--- src/rtl/uart_tx.sv ---
// 8N1 asynchronous serial transmitter, LSB first, CLKS_PER_BIT clocks per bit.
// Defining UART_TX_PARITY_EN inserts an even-parity bit between data and stop (8E1).
module uart_tx #(
    parameter int DATA_WIDTH   = 8,
    parameter int CLKS_PER_BIT = 1231
) (
    input  logic                  clk,
    input  logic                  reset,
    input  logic                  start,
    input  logic [DATA_WIDTH-1:0] din_tx,
    output logic                  serial_tx,
    output logic                  busy,
    output logic                  done
);

    localparam int TW = $clog2(CLKS_PER_BIT);
    localparam int IW = $clog2(DATA_WIDTH) + 1;
    localparam logic [TW-1:0] TIMER_LAST = TW'(CLKS_PER_BIT - 1);
    localparam logic [IW-1:0] INDEX_LAST = IW'(DATA_WIDTH - 1);

`ifdef UART_TX_PARITY_EN
    typedef enum logic [2:0] {
        S_IDLE   = 3'd0,
        S_START  = 3'd1,
        S_DATA   = 3'd2,
        S_PARITY = 3'd3,
        S_STOP   = 3'd4
    } state_t;

    function automatic logic even_parity(input logic [DATA_WIDTH-1:0] word);
        return ^word;
    endfunction

    logic parity_q, parity_d;
`else
    typedef enum logic [2:0] {
        S_IDLE  = 3'd0,
        S_START = 3'd1,
        S_DATA  = 3'd2,
        S_STOP  = 3'd4
    } state_t;
`endif

    state_t                state_q, state_d;
    logic [TW-1:0]         timer_q, timer_d;
    logic [IW-1:0]         index_q, index_d;
    logic [DATA_WIDTH-1:0] shift_q, shift_d;
    logic                  tx_q, tx_d;
    logic                  busy_q, busy_d;
    logic                  fin_q, fin_d;
    logic                  done_q, done_d;
    logic                  tick_s;

    // Next-state, bit timing and line value; outputs lag the state by one register stage.
    always_comb begin
        state_d  = state_q;
        timer_d  = timer_q;
        index_d  = index_q;
        shift_d  = shift_q;
`ifdef UART_TX_PARITY_EN
        parity_d = parity_q;
`endif
        fin_d    = 1'b0;
        tx_d     = 1'b1;
        busy_d   = (state_q != S_IDLE);
        done_d   = fin_q;
        tick_s   = (timer_q == TIMER_LAST);

        case (state_q)
            S_IDLE: begin
                tx_d = 1'b1;
                // busy_q still reads high in the first idle cycle, so a start there is ignored
                if (start && !busy_q) begin
                    shift_d  = din_tx;
                    timer_d  = '0;
                    index_d  = '0;
`ifdef UART_TX_PARITY_EN
                    parity_d = even_parity(din_tx);
`endif
                    state_d  = S_START;
                end else begin
                    state_d  = S_IDLE;
                end
            end
            S_START: begin
                tx_d = 1'b0;
                if (tick_s) begin
                    timer_d = '0;
                    state_d = S_DATA;
                end else begin
                    timer_d = timer_q + TW'(1);
                end
            end
            S_DATA: begin
                tx_d = shift_q[0];
                if (tick_s) begin
                    timer_d = '0;
                    shift_d = shift_q >> 1;
                    index_d = index_q + IW'(1);
                    if (index_q == INDEX_LAST) begin
`ifdef UART_TX_PARITY_EN
                        state_d = S_PARITY;
`else
                        state_d = S_STOP;
`endif
                    end else begin
                        state_d = S_DATA;
                    end
                end else begin
                    timer_d = timer_q + TW'(1);
                end
            end
`ifdef UART_TX_PARITY_EN
            S_PARITY: begin
                tx_d = parity_q;
                if (tick_s) begin
                    timer_d = '0;
                    state_d = S_STOP;
                end else begin
                    timer_d = timer_q + TW'(1);
                end
            end
`endif
            S_STOP: begin
                tx_d = 1'b1;
                if (tick_s) begin
                    timer_d = '0;
                    fin_d   = 1'b1;
                    state_d = S_IDLE;
                end else begin
                    timer_d = timer_q + TW'(1);
                end
            end
            default: begin
                tx_d    = 1'b1;
                state_d = S_IDLE;
            end
        endcase
    end

    // State, datapath and output registers with synchronous active-low reset.
    always_ff @(posedge clk) begin
        if (!reset) begin
            state_q  <= S_IDLE;
            timer_q  <= '0;
            index_q  <= '0;
            shift_q  <= '0;
`ifdef UART_TX_PARITY_EN
            parity_q <= 1'b0;
`endif
            tx_q     <= 1'b1;
            busy_q   <= 1'b0;
            fin_q    <= 1'b0;
            done_q   <= 1'b0;
        end else begin
            state_q  <= state_d;
            timer_q  <= timer_d;
            index_q  <= index_d;
            shift_q  <= shift_d;
`ifdef UART_TX_PARITY_EN
            parity_q <= parity_d;
`endif
            tx_q     <= tx_d;
            busy_q   <= busy_d;
            fin_q    <= fin_d;
            done_q   <= done_d;
        end
    end

    assign serial_tx = tx_q;
    assign busy      = busy_q;
    assign done      = done_q;

endmodule

--- config.mk ---
export PLATFORM = ihp-sg13g2
export DESIGN_NAME = uart_tx
export DESIGN_NICKNAME = d
export VERILOG_FILES = /design/src/rtl/uart_tx.sv
export SDC_FILE = /design/constraint.sdc
export NUM_CORES = 1
export LEC_CHECK = 0
export BUFFER_PORTS_ARGS = -buffer_cell sg13g2_buf_4
export CORE_AREA = 25 25 111 114
export CTS_CLUSTER_SIZE = 6
export DETAILED_ROUTE_END_ITERATION = 10
export DIE_AREA = 0 0 136 139
export SETUP_SLACK_MARGIN = 0.5
export SLEW_MARGIN = 20
export SYNTH_ARGS = -nofsm -noshare
export SYNTH_HDL_FRONTEND = slang
export SYNTH_SLANG_ARGS = --single-unit
--- constraint.sdc ---
create_clock -name clk -period 2.5 [get_ports clk]
set_input_delay 0.625 -clock clk [delete_from_list [all_inputs] [get_ports clk]]
set_output_delay 0.625 -clock clk [all_outputs]
set_load 0.02 [all_outputs]
After elaboration in Yosys (flattened, before gate mapping)
Index checks and enable logic that the tools add are counted.
{"block": "totals", "reg_bits": 30, "in_bits": 11}
{"block": "op_classes", "n_reduce_logical": 11, "muxes": 17, "n_eq_ne": 9, "addsub": 2}
{"op": "$mux W11", "n": 2}
{"op": "$pmux W11 S2", "n": 1}
{"op": "$mux W8", "n": 2}
{"op": "$pmux W8 S2", "n": 1}
{"op": "$mux W3", "n": 4}
{"op": "$pmux W3 S4", "n": 1}
{"op": "$add A11 B1 Y11 const B", "n": 1}
{"op": "$eq A11 B11 Y1 const B", "n": 1}
{"op": "$mux W4", "n": 2}
{"op": "$ne A2 B2 Y1 const B", "n": 4}
{"op": "$pmux W4 S2", "n": 1}
{"op": "$reduce_and A3 Y1", "n": 2}
{"op": "$add A4 B1 Y4 const B", "n": 1}
{"op": "$eq A4 B3 Y1 const B", "n": 1}
{"op": "$reduce_and A2 Y1", "n": 2}
{"op": "$reduce_bool A2 Y1", "n": 2}
{"op": "$eq A3 B1 Y1 const B", "n": 1}
{"op": "$eq A3 B2 Y1 const B", "n": 1}
{"op": "$eq A3 B3 Y1 const B", "n": 1}
{"op": "$logic_not A3 Y1", "n": 1}
{"op": "$reduce_bool A3 Y1", "n": 1}
{"op": "$reduce_or A3 Y1", "n": 1}
{"op": "$mux W1", "n": 2}
{"op": "$pmux W1 S2", "n": 1}
{"op": "2 further kinds", "n": 2}

Logic depth before layout (Yosys ltp)
Gate-level depths: netlist of the first run.
{"block": "logic_depth", "word_depth": 4, "ltp_mapped": 7, "depth_no_buf": 5}

Least setup slack after synthesis of the first run
OpenSTA, ideal clock, no wires.
{"block": "synth_timing", "path_type": "input to register", "start": "input port start", "end": "register timer_q[7]", "path_buffers": 1, "t_arrival_ns": 1.354, "setup_slack_ns": 1.022, "cell_stages": 6, "setup_ns": 0.124, "t_required_ns": 2.376, "path_cell_list": "nand2b_1 a221oi_1 buf_4 nand4_1 xor2_1 nor2_1"}
{"block": "synth_between", "elab_chain_len": 3}
{"element": "start: declaration", "line": "9", "rtl": "input logic start,"}
{"element": "$logic_and A1 B1 Y1", "line": "73", "rtl": "if (start && !busy_q) begin"}
{"element": "$ne A2 B2 Y1 (no line)"}
{"element": "$reduce_and A2 Y1 (no line)"}
{"element": "end signal: assignment", "line": "157", "rtl": "timer_q <= timer_d;"}
{"element": "end: declaration", "line": "45", "rtl": "logic [TW-1:0] timer_q, timer_d;"}
No other way between the ends.
A chain may end at the register's enable or synchronous reset.

Worst setup path after layout of the first run
Ends and elaborated chain as after synthesis.

==> results of run 1 <==
## power by group through the flow
| stage | clock [mW] | sequential (mW) | combinational, mW |
|---|---|---|---|
| finish | 0.246 | 0.673 | 0.0616 |
| global route | 0.277 | 0.674 | 0.0696 |
| CTS | 0.255 | 0.673 | 0.0622 |
| detailed placement | 0 | 0.680 | 0.0619 |
| global placement | 0 | 0.680 | 0.0608 |
| floorplan | 0 | 0.678 | 0.0463 |
## layer usage
metal	up-vias	global-route usage, %
Metal4	0	0
Metal2	468	7.617
Metal1	659	-
Metal5	-	0
Metal3	6	5.355
## layout make-up
type                            count  area, µm²
Clock inverter                      2      10.89
Multi-Input combinational cell    119       1232
Timing Repair Buffer               21      246.8
Clock buffer                        9      130.6
Sequential cell                    30       1470
Inverter                            4      21.77
Tie cell                           30      217.7
Fill cell                         467       4099
## logic make-up after synthesis
family	count (synthesis)	share of synthesized area, %
AND/OR/NAND/NOR	79	25.68
flip-flops	30	51.49
AO/OA/AOI/OAI	22	7.437
XOR/XNOR	11	5.594
buffers and inverters	11	5.086
multiplexers	7	4.450
other	1	0.2543
## path summary, 6_finish.rpt
check        slack (ns)  startpoint  depth (start not counted)    endpoint
max                0.94       start                          7  timer_q[7]
min                0.26      done_d                          1        done
max reg2reg        1.11  state_q[2]                          6  timer_q[7]
min reg2reg        0.26      done_d                          1        done
## registers in the layout (all words and copies together) (netlist names)
register   flops
serial_tx      1
done           1
index_q        4
busy           1
timer_q       11
done_d         1
shift_q        8
state_q        3
## metrics by stage
| stage | setup slack [ns] | cell area (µm²) | cells |
|---|---|---|---|
| after detailed placement | 0.7219 | 3188 | 204 |
| after floorplan | 1.022 | 3065 | 190 |
| after global placement | 0.7484 | 3188 | 204 |
| after CTS | 0.9468 | 3329 | 215 |
| final | 0.9409 | 3329 | 215 |
| after global routing | 0.8292 | 3329 | 215 |
## synth_stat cells
cell type and count:
and4_1 2, nor3_2 1, buf_16 1, inv_1 4, buf_1 1, xnor2_1 1
and3_1 2, nor4_1 2, a22oi_1 1, tiehi 1, nand2_1 11, mux2_1 7
nand3b_1 3, a21oi_2 1, xor2_1 10, nand4_1 9, o21ai_1 5, nand2b_1 10
nor3_1 3, a221oi_1 1, buf_8 1, or2_1 1, dfrbpq_1 30, or4_1 1
and2_1 5, nor2b_1 2, buf_2 2, buf_4 2, nand3_1 5, a21oi_1 14
nor4_2 1, nor2_1 21
## cell usage in the layout, fill, tap and decap left out
master    Yosys  final
nor2_1       21     21
nand4_1       9      9
xor2_1       10     10
a21oi_1      14     14
a221oi_1      1      1
a21oi_2       1      1
xnor2_1       1      1
and3_1        2      2
nand2_1      11     11
and4_1        2      2
nand3b_1      3      3
nor4_2        1      1
buf_1         1      8
a22oi_1       1      1
o21ai_1       5      5
tiehi         1     30
nand3_1       5      5
nor3_2        1      1
nor3_1        3      3
nand2b_1     10     10
or2_1         1      1
or4_1         1      1
nor4_1        2      2
dfrbpq_1     30     30
mux2_1        7      7
inv_1         4      6
and2_1        5      5
buf_4         2     22
nor2b_1       2      2
==> load_flow_metrics.sql, run 1 <==
INSERT INTO impl_metrics (metric_group, metric, value, unit) VALUES
('status', 'run_status', 'completed', ''),
('pwr', 'combPwrFrac', '6.3', '%'),
('die', 'die_h', '139', 'µm'),
('timing', 'setup_violations', '0', ''),
('clocking', 'later_pin_clock_latency_in_the_skew_report', '0.22', 'ns'),
('worst_setup_path', 'timing.critical_path.to_type', 'flip-flop', ''),
('worst_setup_path', 'ordered_cell_list_for_the_critical_path', 'buf_4 > nand2b_1 > a221oi_1 > buf_1 > nand4_1 > xor2_1 > nor2_1', ''),
('finish', 'insertedDiodeCount', '0', ''),
('pwr', 'internal-power', '827.4', 'µW'),
('finish', 'final_core_util', '44.82', '%'),
('finish', 'area_growth', '16.66', '%'),
('synth', 'avgSynthCellArea', '17.73', 'µm²'),
('global_route', 'overflow', '0', ''),
('drt', 'metal3RoutedLength', '1.826', 'mm'),
('global_route', 'grt_pass1_wl', '6.516', 'mm'),
('worst_setup_path', 'crit_path_start_kind', 'primary input', ''),
('timing', 'period_minus_slack', '1.559', 'ns'),
('timing', 'worst_clock_skew', '0.003272', 'ns'),
('worst_setup_path', 'critPathKind', 'in2reg', ''),
('timing', 'finalHoldViolations', '0', ''),
('pwr', 'p_sw', '152.8', 'µW'),
('pwr', 'power_per_cell_area', '294.5', 'nW/µm²'),
('synth', 'synth-seq-cells', '30', ''),
('synth', 'netlist_instances', '161', ''),
('placement', 'gp_congestion', '0.4607', ''),
('synth', 'number_of_distinct_library_cells_after_synthesis', '32', ''),
('die', 'design.core.area', '7428', 'µm²'),
('timing', 'slew_headroom', '87.55', '%'),
('pwr', 'clkPwrFrac', '25.1', '%'),
('drt', 'route.metal4.wl', '34', 'µm'),
('die', 'number_of_ports_placed_on_the_die_boundary', '14', ''),
('clocking', 'htree_levels', '3', ''),
('die', 'n_tap_cell', '0', ''),
('pwr', 'final_total_pwr', '980.5', 'µW'),
('drt', 'routed.top_layer', 'Metal4', ''),
('drt', 'final_antenna_net_count', '0', ''),
('clocking', 'clkSinkCount', '30', ''),
('worst_setup_path', 'crit_path_top_delay_cell', 'a221oi_1', ''),
('pwr', 'power.ir.vdd_worst', '3391', 'µV'),
('pwr', 'p_leak', '265.6', 'nW'),
('clocking', 'post_cts_resized', '0', ''),
('die', 'effective_utilization_at_floorplan', '38.42', '%'),
('drt', 'final_wirelength', '3.975', 'mm'),
('clocking', 'holdBufCountCts', '0', ''),
('clocking', 'cts.root.buffer_cell', 'buf_4', ''),
('die', 'row_count', '23', ''),
('placement', 'place.port_buffers', '13', ''),
('hold_path', 'hold_class', 'reg2reg', ''),
('worst_setup_path', 'arrival', '1.65', 'ns'),
('finish', 'final_nets', '226', ''),
('worst_setup_path', 'crit_path_max_fanout', '8', ''),
('drt', 'detail_route.wirelength.metal2', '2.113', 'mm'),
('die', 'dieWidth', '136', 'µm'),
('drt', 'via_per_inst', '5.270', ''),
('global_route', 'grt_max_degree', '9', ''),
('worst_setup_path', 'crit_buf_inv', '2', ''),
('drt', 'drt_first_pass_iters', '4', ''),
('drt', 'drt-wirelength-per-cell', '18.49', 'µm'),
('timing', 'maximum_clock_frequency', '641.4', 'MHz'),
('finish', 'drive_gt1_share', '11.63', '%'),
('global_route', 'grt_pass1_vias', '1149', ''),
('timing', 'final.period_utilization', '62.37', '%'),
('die', 'fp.dieArea', '18900', 'µm²'),
('drt', 'dr.first_iter.drc_count', '49', ''),
('timing', 'final.hold.worst_slack', '0.2601', 'ns'),
('clocking', 'cts_tree', 'done', ''),
('job', 'maxCapViolCount', '0', ''),
('pwr', 'netSwitchingFraction', '15.59', '%'),
('worst_setup_path', 'worst_path_dominant_cell_family', 'buffers and inverters', ''),
('clocking', 'cts.reportedPaths.clkPinSlew', '0.03', 'ns'),
('pwr', 'sequentialPowerShare', '68.6', '%');
Power figures use the tool's default switching activity.
==> inputs of run 2 (changes only) <==
==> constraint.sdc (replaced) <==
create_clock -name clk -period 1.58 [get_ports clk]
set_input_delay 0.395 -clock clk [delete_from_list [all_inputs] [get_ports clk]]
set_output_delay 0.395 -clock clk [all_outputs]
set_load 0.02 [all_outputs]
==> run 2 against run 1 <==
Combinational power rose by 130%. Final cell count increased by 9.8%. Largest power group unchanged. Via count up 11%.
==> load_flow_metrics.sql, run 2 (synthesis results as in run 1) <==
INSERT INTO impl_metrics (metric_group, metric, value, unit) VALUES
('status', 'run_status', 'completed', ''),
('job', 'maxCapViolCount', '0', ''),
('timing', 'final_max_slew_viols', '0', ''),
('timing', 'unrepaired_setup_endpoints_after_global_routing', 'yes', ''),
('drt', 'drt_first_pass_iters', '4', ''),
('die', 'row_count', '23', ''),
('worst_setup_path', 'crit_path_max_fanout', '5', ''),
('pwr', 'p_leak', '250.2', 'nW'),
('clocking', 'cts_tree', 'done', ''),
('worst_setup_path', 'worstRegToRegCells', '7', ''),
('drt', 'post-route-drc-count', '0', ''),
('timing', 'slew_headroom', '91.67', '%'),
('global_route', 'grt_antenna_before_repair', '0', ''),
('global_route', 'grt_pass1_vias', '1295', ''),
('die', 'number_of_ports_placed_on_the_die_boundary', '14', ''),
('drt', 'final_wirelength', '4.597', 'mm'),
('worst_setup_path', 'r2r-end', 'timer_q[10]', ''),
('hold_path', 'hold_path.startpoint', 'done_d', ''),
('timing', 'finalHoldViolations', '0', ''),
('timing', 'final.period_utilization', '75.54', '%'),
('die', 'n_tap_cell', '0', ''),
('clocking', 'htree_levels', '3', ''),
('worst_setup_path', 'arrival', '1.29', 'ns'),
('clocking', 'cts_buffers', '9', ''),
('finish', 'area_growth', '29.24', '%'),
('finish', 'registers.top_by_ff_count', 'timer_q', ''),
('timing', 'worst_slew_pin_slew', '0.2088', 'ns'),
('timing', 'maximum_clock_frequency', '837.8', 'MHz'),
('drt', 'final_antenna_net_count', '0', ''),
('placement', 'gp_congestion', '0.4576', ''),
('finish', 'final_core_util', '49.66', '%'),
('worst_setup_path', 'timing.critical_path.to_type', 'flip-flop', ''),
('hold_path', 'min_delay_worst_endpoint', 'done', ''),
('timing', 'fanout_violations', '0', ''),
('clocking', 'cts.root.buffer_cell', 'buf_4', ''),
('worst_setup_path', 'regToRegSetupSlack', '0.40', 'ns'),
('pwr', 'power.ir.vdd_worst', '2700', 'µV'),
('pwr', 'power_per_cell_area', '432.3', 'nW/µm²'),
('global_route', 'global_route.usage.total', '3.427', '%'),
('worst_setup_path', 'timing.rr.start', 'state_q[1]', ''),
('placement', 'place.port_buffers', '13', ''),
('timing', 'period_minus_slack', '1.194', 'ns'),
('worst_setup_path', 'critPathKind', 'in2reg', ''),
('die', 'fp.dieArea', '18900', 'µm²'),
('finish', 'layout.filler_cells', '446', ''),
('placement', 'hpwl', '3.116', 'mm'),
('die', 'dieWidth', '136', 'µm'),
('drt', 'dr.first_iter.drc_count', '66', ''),
('timing', 'setup_violations', '0', ''),
('hold_path', 'hold_class', 'reg2reg', ''),
('drt', 'detail_route.wirelength.metal2', '2.474', 'mm'),
('finish', 'layout.cells.most_common', 'tiehi', ''),
('clocking', 'clkSinkCount', '30', ''),
('drt', 'overall_via_count_from_detail_route', '1255', ''),
('finish', 'layout_common_cells', 'tiehi (30), buf_4 (23), dfrbpq_1 (21), nor2_1 (19), buf_1 (17)', ''),
('drt', 'via_per_inst', '5.318', ''),
('pwr', 'final_total_pwr', '1.595', 'mW'),
('global_route', 'grt_max_degree', '9', ''),
('global_route', 'grt_pass1_wl', '7.243', 'mm'),
('clocking', 'clockBufferDepth', '2', ''),
('worst_setup_path', 'cp.required', '1.68', 'ns'),
('drt', 'metal3RoutedLength', '2.067', 'mm'),
('die', 'effective_utilization_at_floorplan', '38.42', '%'),
('finish', 'drive_gt1_share', '26.69', '%'),
('finish', 'insertedDiodeCount', '0', ''),
('clocking', 'later_pin_clock_latency_in_the_skew_report', '0.22', 'ns'),
('die', 'design.core.area', '7428', 'µm²'),
('timing', 'final.hold.worst_slack', '0.2589', 'ns'),
('hold_path', 'worstHoldPathCells', '1', ''),
('timing', 'setup_tns', '0', 'ns'),
('global_route', 'overflow', '0', ''),
('clocking', 'cts.reportedPaths.clkPinSlew', '0.04', 'ns'),
('finish', 'largest_register_ffs', '11', ''),
('worst_setup_path', 'crit_path_start_kind', 'primary input', ''),
('clocking', 'holdBufCountCts', '0', ''),
('die', 'die_h', '139', 'µm'),
('finish', 'final_nets', '247', ''),
('drt', 'route.metal4.wl', '55', 'µm'),
('finish', 'largest_registers', 'timer_q (11), shift_q (8), index_q (4)', ''),
('timing', 'worst_clock_skew', '0.004191', 'ns'),
('drt', 'drt-wirelength-per-cell', '19.48', 'µm');
-- run 2: metal layers --
| metal | vias to the layer above | share of wire (%) | track usage, % |
|---|---|---|---|
| Metal2 | 542 | 54 | 7.880 |
| Metal5 | - | 0 | 0 |
| Metal3 | 12 | 45 | 5.988 |
| Metal1 | 701 | - | - |
| Metal4 | 0 | 1.2 | 0 |
-- run 2: power breakdown --
part	internal, mW	total [mW]	switching [mW]
logic	0.0736	0.140	0.0663
clock network	0.211	0.386	0.174
registers	1.06	1.07	0.0136
total	1.34	1.59	0.254
-- run 2: area by class of cell --
cell class | instances | area (µm²) | share of cell area, %
clock inverter | 2 | 10.89 | 0.2951
tie | 30 | 217.7 | 5.903
sequential | 30 | 1486 | 40.29
multi-input combinational | 119 | 1308 | 35.46
timing repair buffer | 42 | 513.5 | 13.92
inverter | 4 | 21.77 | 0.5903
clock buffer | 9 | 130.6 | 3.542
-- run 2: through the flow --
stage | area, µm² | cells | setup slack (ns)
2_1_floorplan | 3068 | 190 | 0.3739
3_3_place_gp | 3221 | 208 | 0.2174
3_5_place_dp | 3221 | 208 | 0.1982
4_1_cts | 3511 | 232 | 0.3957
5_1_grt | 3689 | 236 | 0.3040
6_report | 3689 | 236 | 0.3864
-- run 2: how the worst max path moves through the flow --
stage	slack, ns	endpoint	depth (start not counted)	startpoint
after floorplan	0.37	timer_q[9]	6	start
final	0.39	timer_q[10]	7	start
after global routing	0.30	timer_q[1]	7	busy
after global placement	0.22	timer_q[10]	7	start
after detailed placement	0.20	timer_q[10]	7	start
after CTS	0.40	timer_q[10]	7	state_q[1]
-- run 2: repair_timing --
item	4_1_cts	5_1_grt
setup buffers	13	4
setup endpoints to repair	23	25
pin swaps	13	26
resized for setup	16	28
-- run 2: critical path, cell delays in order --
cell	delay [ns]
buf_4	0.07
nand2b_1	0.09
a221oi_1	0.24
buf_2	0.16
nand4_1	0.14
xor2_1	0.14
nor2_1	0.05
==> inputs of run 3 (changes only) <==
==> constraint.sdc (replaced) <==
create_clock -name clk -period 1.1 [get_ports clk]
set_input_delay 0.275 -clock clk [delete_from_list [all_inputs] [get_ports clk]]
set_output_delay 0.275 -clock clk [all_outputs]
set_load 0.02 [all_outputs]
==> run 3 against run 2 <==
The flow now finishes with violations (negative setup slack). Largest power group unchanged. Sequential share of layout area shrank 2.2 points. Final area rose by 5.6%. Hold slack got worse by 0.028 ns. First-iteration DRC count increased by 53%.
==> load_flow_metrics.sql, run 3 (synthesis results as in run 1) <==
INSERT INTO impl_metrics (metric_group, metric, value, unit) VALUES
('die', 'n_tap_cell', '0', ''),
('worst_setup_path', 'startpoint', 'state_q[0]', ''),
('timing', 'finalHoldViolations', '0', ''),
('global_route', 'grt_pass1_wl', '8.121', 'mm'),
('clocking', 'cts_tree', 'done', ''),
('clocking', 'later_pin_clock_latency_in_the_skew_report', '0.23', 'ns'),
('drt', 'post-route-drc-count', '0', ''),
('worst_setup_path', 'crit_path_start_kind', 'flip-flop', ''),
('timing', 'setup_violations', '2', ''),
('job', 'maxCapViolCount', '0', ''),
('die', 'row_count', '23', ''),
('global_route', 'grt_antenna_before_repair', '0', ''),
('finish', 'largest_registers', 'timer_q (11), shift_q (8), index_q (4)', ''),
('hold_path', 'hold_class', 'in2reg', ''),
('timing', 'final_max_slew_viols', '0', ''),
('worst_setup_path', 'regToRegSetupSlack', '-0.04', 'ns'),
('die', 'effective_utilization_at_floorplan', '38.42', '%'),
('global_route', 'global_route.usage.total', '3.886', '%'),
('finish', 'final_nets', '266', ''),
('global_route', 'grt_max_degree', '9', ''),
('clocking', 'htree_levels', '3', ''),
('clocking', 'cts.root.buffer_cell', 'buf_4', ''),
('drt', 'drt-wirelength-per-cell', '19.04', 'µm'),
('finish', 'registers.top_by_ff_count', 'timer_q', ''),
('timing', 'slew_headroom', '92.94', '%'),
('placement', 'placedCellCount', '227', ''),
('placement', 'place.port_buffers', '13', ''),
('drt', 'overall_via_count_from_detail_route', '1323', ''),
('pwr', 'p_leak', '239.2', 'nW'),
('timing', 'worst_slew_pin_slew', '0.1770', 'ns'),
('timing', 'unrepaired_setup_endpoints_after_global_routing', 'yes', ''),
('finish', 'area_growth', '36.49', '%'),
('worst_setup_path', 'timing.rr.start', 'state_q[0]', ''),
('clocking', 'cts.reportedPaths.clkPinSlew', '0.04', 'ns'),
('drt', 'dr.first_iter.drc_count', '101', ''),
('pwr', 'power_per_cell_area', '609.4', 'nW/µm²'),
('worst_setup_path', 'critPathKind', 'reg2reg', ''),
('worst_setup_path', 'r2r-end', 'timer_q[10]', ''),
('die', 'dieWidth', '136', 'µm'),
('clocking', 'clockBufferDepth', '2', ''),
('finish', 'layout.filler_cells', '438', ''),
('clocking', 'clkSinkCount', '30', ''),
('worst_setup_path', 'crit_path_max_fanout', '8', ''),
('placement', 'hpwl', '3.386', 'mm'),
('hold_path', 'worstHoldPathCells', '2', ''),
('die', 'design.core.area', '7428', 'µm²'),
('timing', 'worst_clock_skew', '0.006181', 'ns'),
('die', 'fp.dieArea', '18900', 'µm²'),
('finish', 'post_layout_instance_area', '3896', 'µm²'),
('finish', 'layout.cells.most_common', 'buf_1', ''),
('die', 'number_of_ports_placed_on_the_die_boundary', '14', ''),
('timing', 'period_minus_slack', '1.136', 'ns'),
('hold_path', 'hold_path.startpoint', 'reset', ''),
('placement', 'gp_congestion', '0.4611', ''),
('placement', 'postPlaceCellArea', '3415', 'µm²'),
('global_route', 'overflow', '0', ''),
('worst_setup_path', 'arrival', '1.24', 'ns'),
('timing', 'final.period_utilization', '103.2', '%'),
('finish', 'drive_gt1_share', '28.96', '%'),
('timing', 'fanout_violations', '0', ''),
('timing', 'setup_ws', '-0.03575', 'ns'),
('clocking', 'holdBufCountCts', '0', ''),
('clocking', 'cts_buffers', '9', ''),
('status', 'run_status', 'finished with violations', ''),
('drt', 'final_wirelength', '4.931', 'mm'),
('finish', 'layout.cells.non_filler', '259', ''),
('finish', 'insertedDiodeCount', '0', ''),
('worst_setup_path', 'cp.required', '1.20', 'ns'),
('drt', 'via_per_inst', '5.108', ''),
('worst_setup_path', 'timing.critical_path.to_type', 'flip-flop', ''),
('finish', 'layout_common_cells', 'buf_1 (35), tiehi (30), dfrbpq_1 (23), buf_4 (19), nor2_1 (15)', ''),
('global_route', 'grt_pass1_vias', '1432', ''),
('finish', 'largest_register_ffs', '11', ''),
('hold_path', 'min_delay_worst_endpoint', 'done', ''),
('worst_setup_path', 'worstRegToRegCells', '7', ''),
('timing', 'maximum_clock_frequency', '880.5', 'MHz'),
('pwr', 'power.ir.vdd_worst', '11070', 'µV'),
('drt', 'drt_first_pass_iters', '4', ''),
('drt', 'final_antenna_net_count', '0', ''),
('status', 'failed_checks', 'negative setup slack', ''),
('die', 'die_h', '139', 'µm');
==> run 3: cell count changes in the layout (fill, tap and decap cells not counted), sizes merged <==
cell and change:
buf +23
==> run 3: per-stage QoR <==
step / setup slack (ns) / hold slack (ns) / util, % / power, mW / setup TNS [ns]
floorplan: -0.01036 / 0.2486 / - / 1.663 / -0.01384
global placement: -0.09813 / 0.2514 / 45.97 / 1.712 / -0.7799
detailed placement: -0.1297 / 0.2551 / 45.97 / 1.715 / -1.000
CTS: -0.02185 / 0.2228 / 50.73 / 2.376 / -0.03602
global route: -0.09241 / 0.2125 / 52.44 / 2.483 / -1.012
finish: -0.03575 / 0.2307 / 52.44 / 2.374 / -0.03581
==> run 3: critical path, cell delays in order (launching register included) <==
cell and delay, ns:
dfrbpq_2 0.21, or2_1 0.11, a221oi_1 0.16, buf_2 0.16, buf_1 0.09, nand4_1 0.10, xor2_1 0.12, nor2_1 0.06
==> run 3: routing by layer <==
metal	routed length [µm]	up-vias	GRT usage (%)
Metal5	0	-	0
Metal1	-	744	-
Metal2	2682	573	9.408
Metal4	48	0	0
Metal3	2199	6	6.411
==> run 3: power by group <==
group,internal (mW),total (mW),switching (mW)
clock,0.345,0.624,0.280
combinational,0.115,0.221,0.106
sequential,1.51,1.53,0.0141
total,1.97,2.37,0.400
==> run 3: final cells by class <==
| type | count | area, µm² | share of cell area (%) |
|---|---|---|---|
| multi-input cells | 119 | 1348 | 34.61 |
| flip-flops and latches | 30 | 1482 | 38.05 |
| repair buffers | 61 | 653.2 | 16.77 |
| inverters | 4 | 23.59 | 0.6055 |
| clock inverters | 2 | 10.89 | 0.2795 |
| tie cells | 30 | 217.7 | 5.589 |
| clock buffers | 13 | 159.7 | 4.099 |
==> run 3: how the worst max path moves through the flow <==
stage	to	slack, ns	depth (start not counted)
after floorplan	timer_q[10]	-0.01	7
after global placement	timer_q[9]	-0.1	7
after detailed placement	timer_q[8]	-0.13	7
after CTS	timer_q[7]	-0.02	6
after global routing	timer_q[10]	-0.09	7
final	timer_q[10]	-0.04	7
==> run 3: repair_timing <==
action,in CTS,in global routing
gates cloned,0,0
endpoints found under the setup margin,32,32
resized for setup,22,17
setup buffers,11,6
pin swaps,25,13
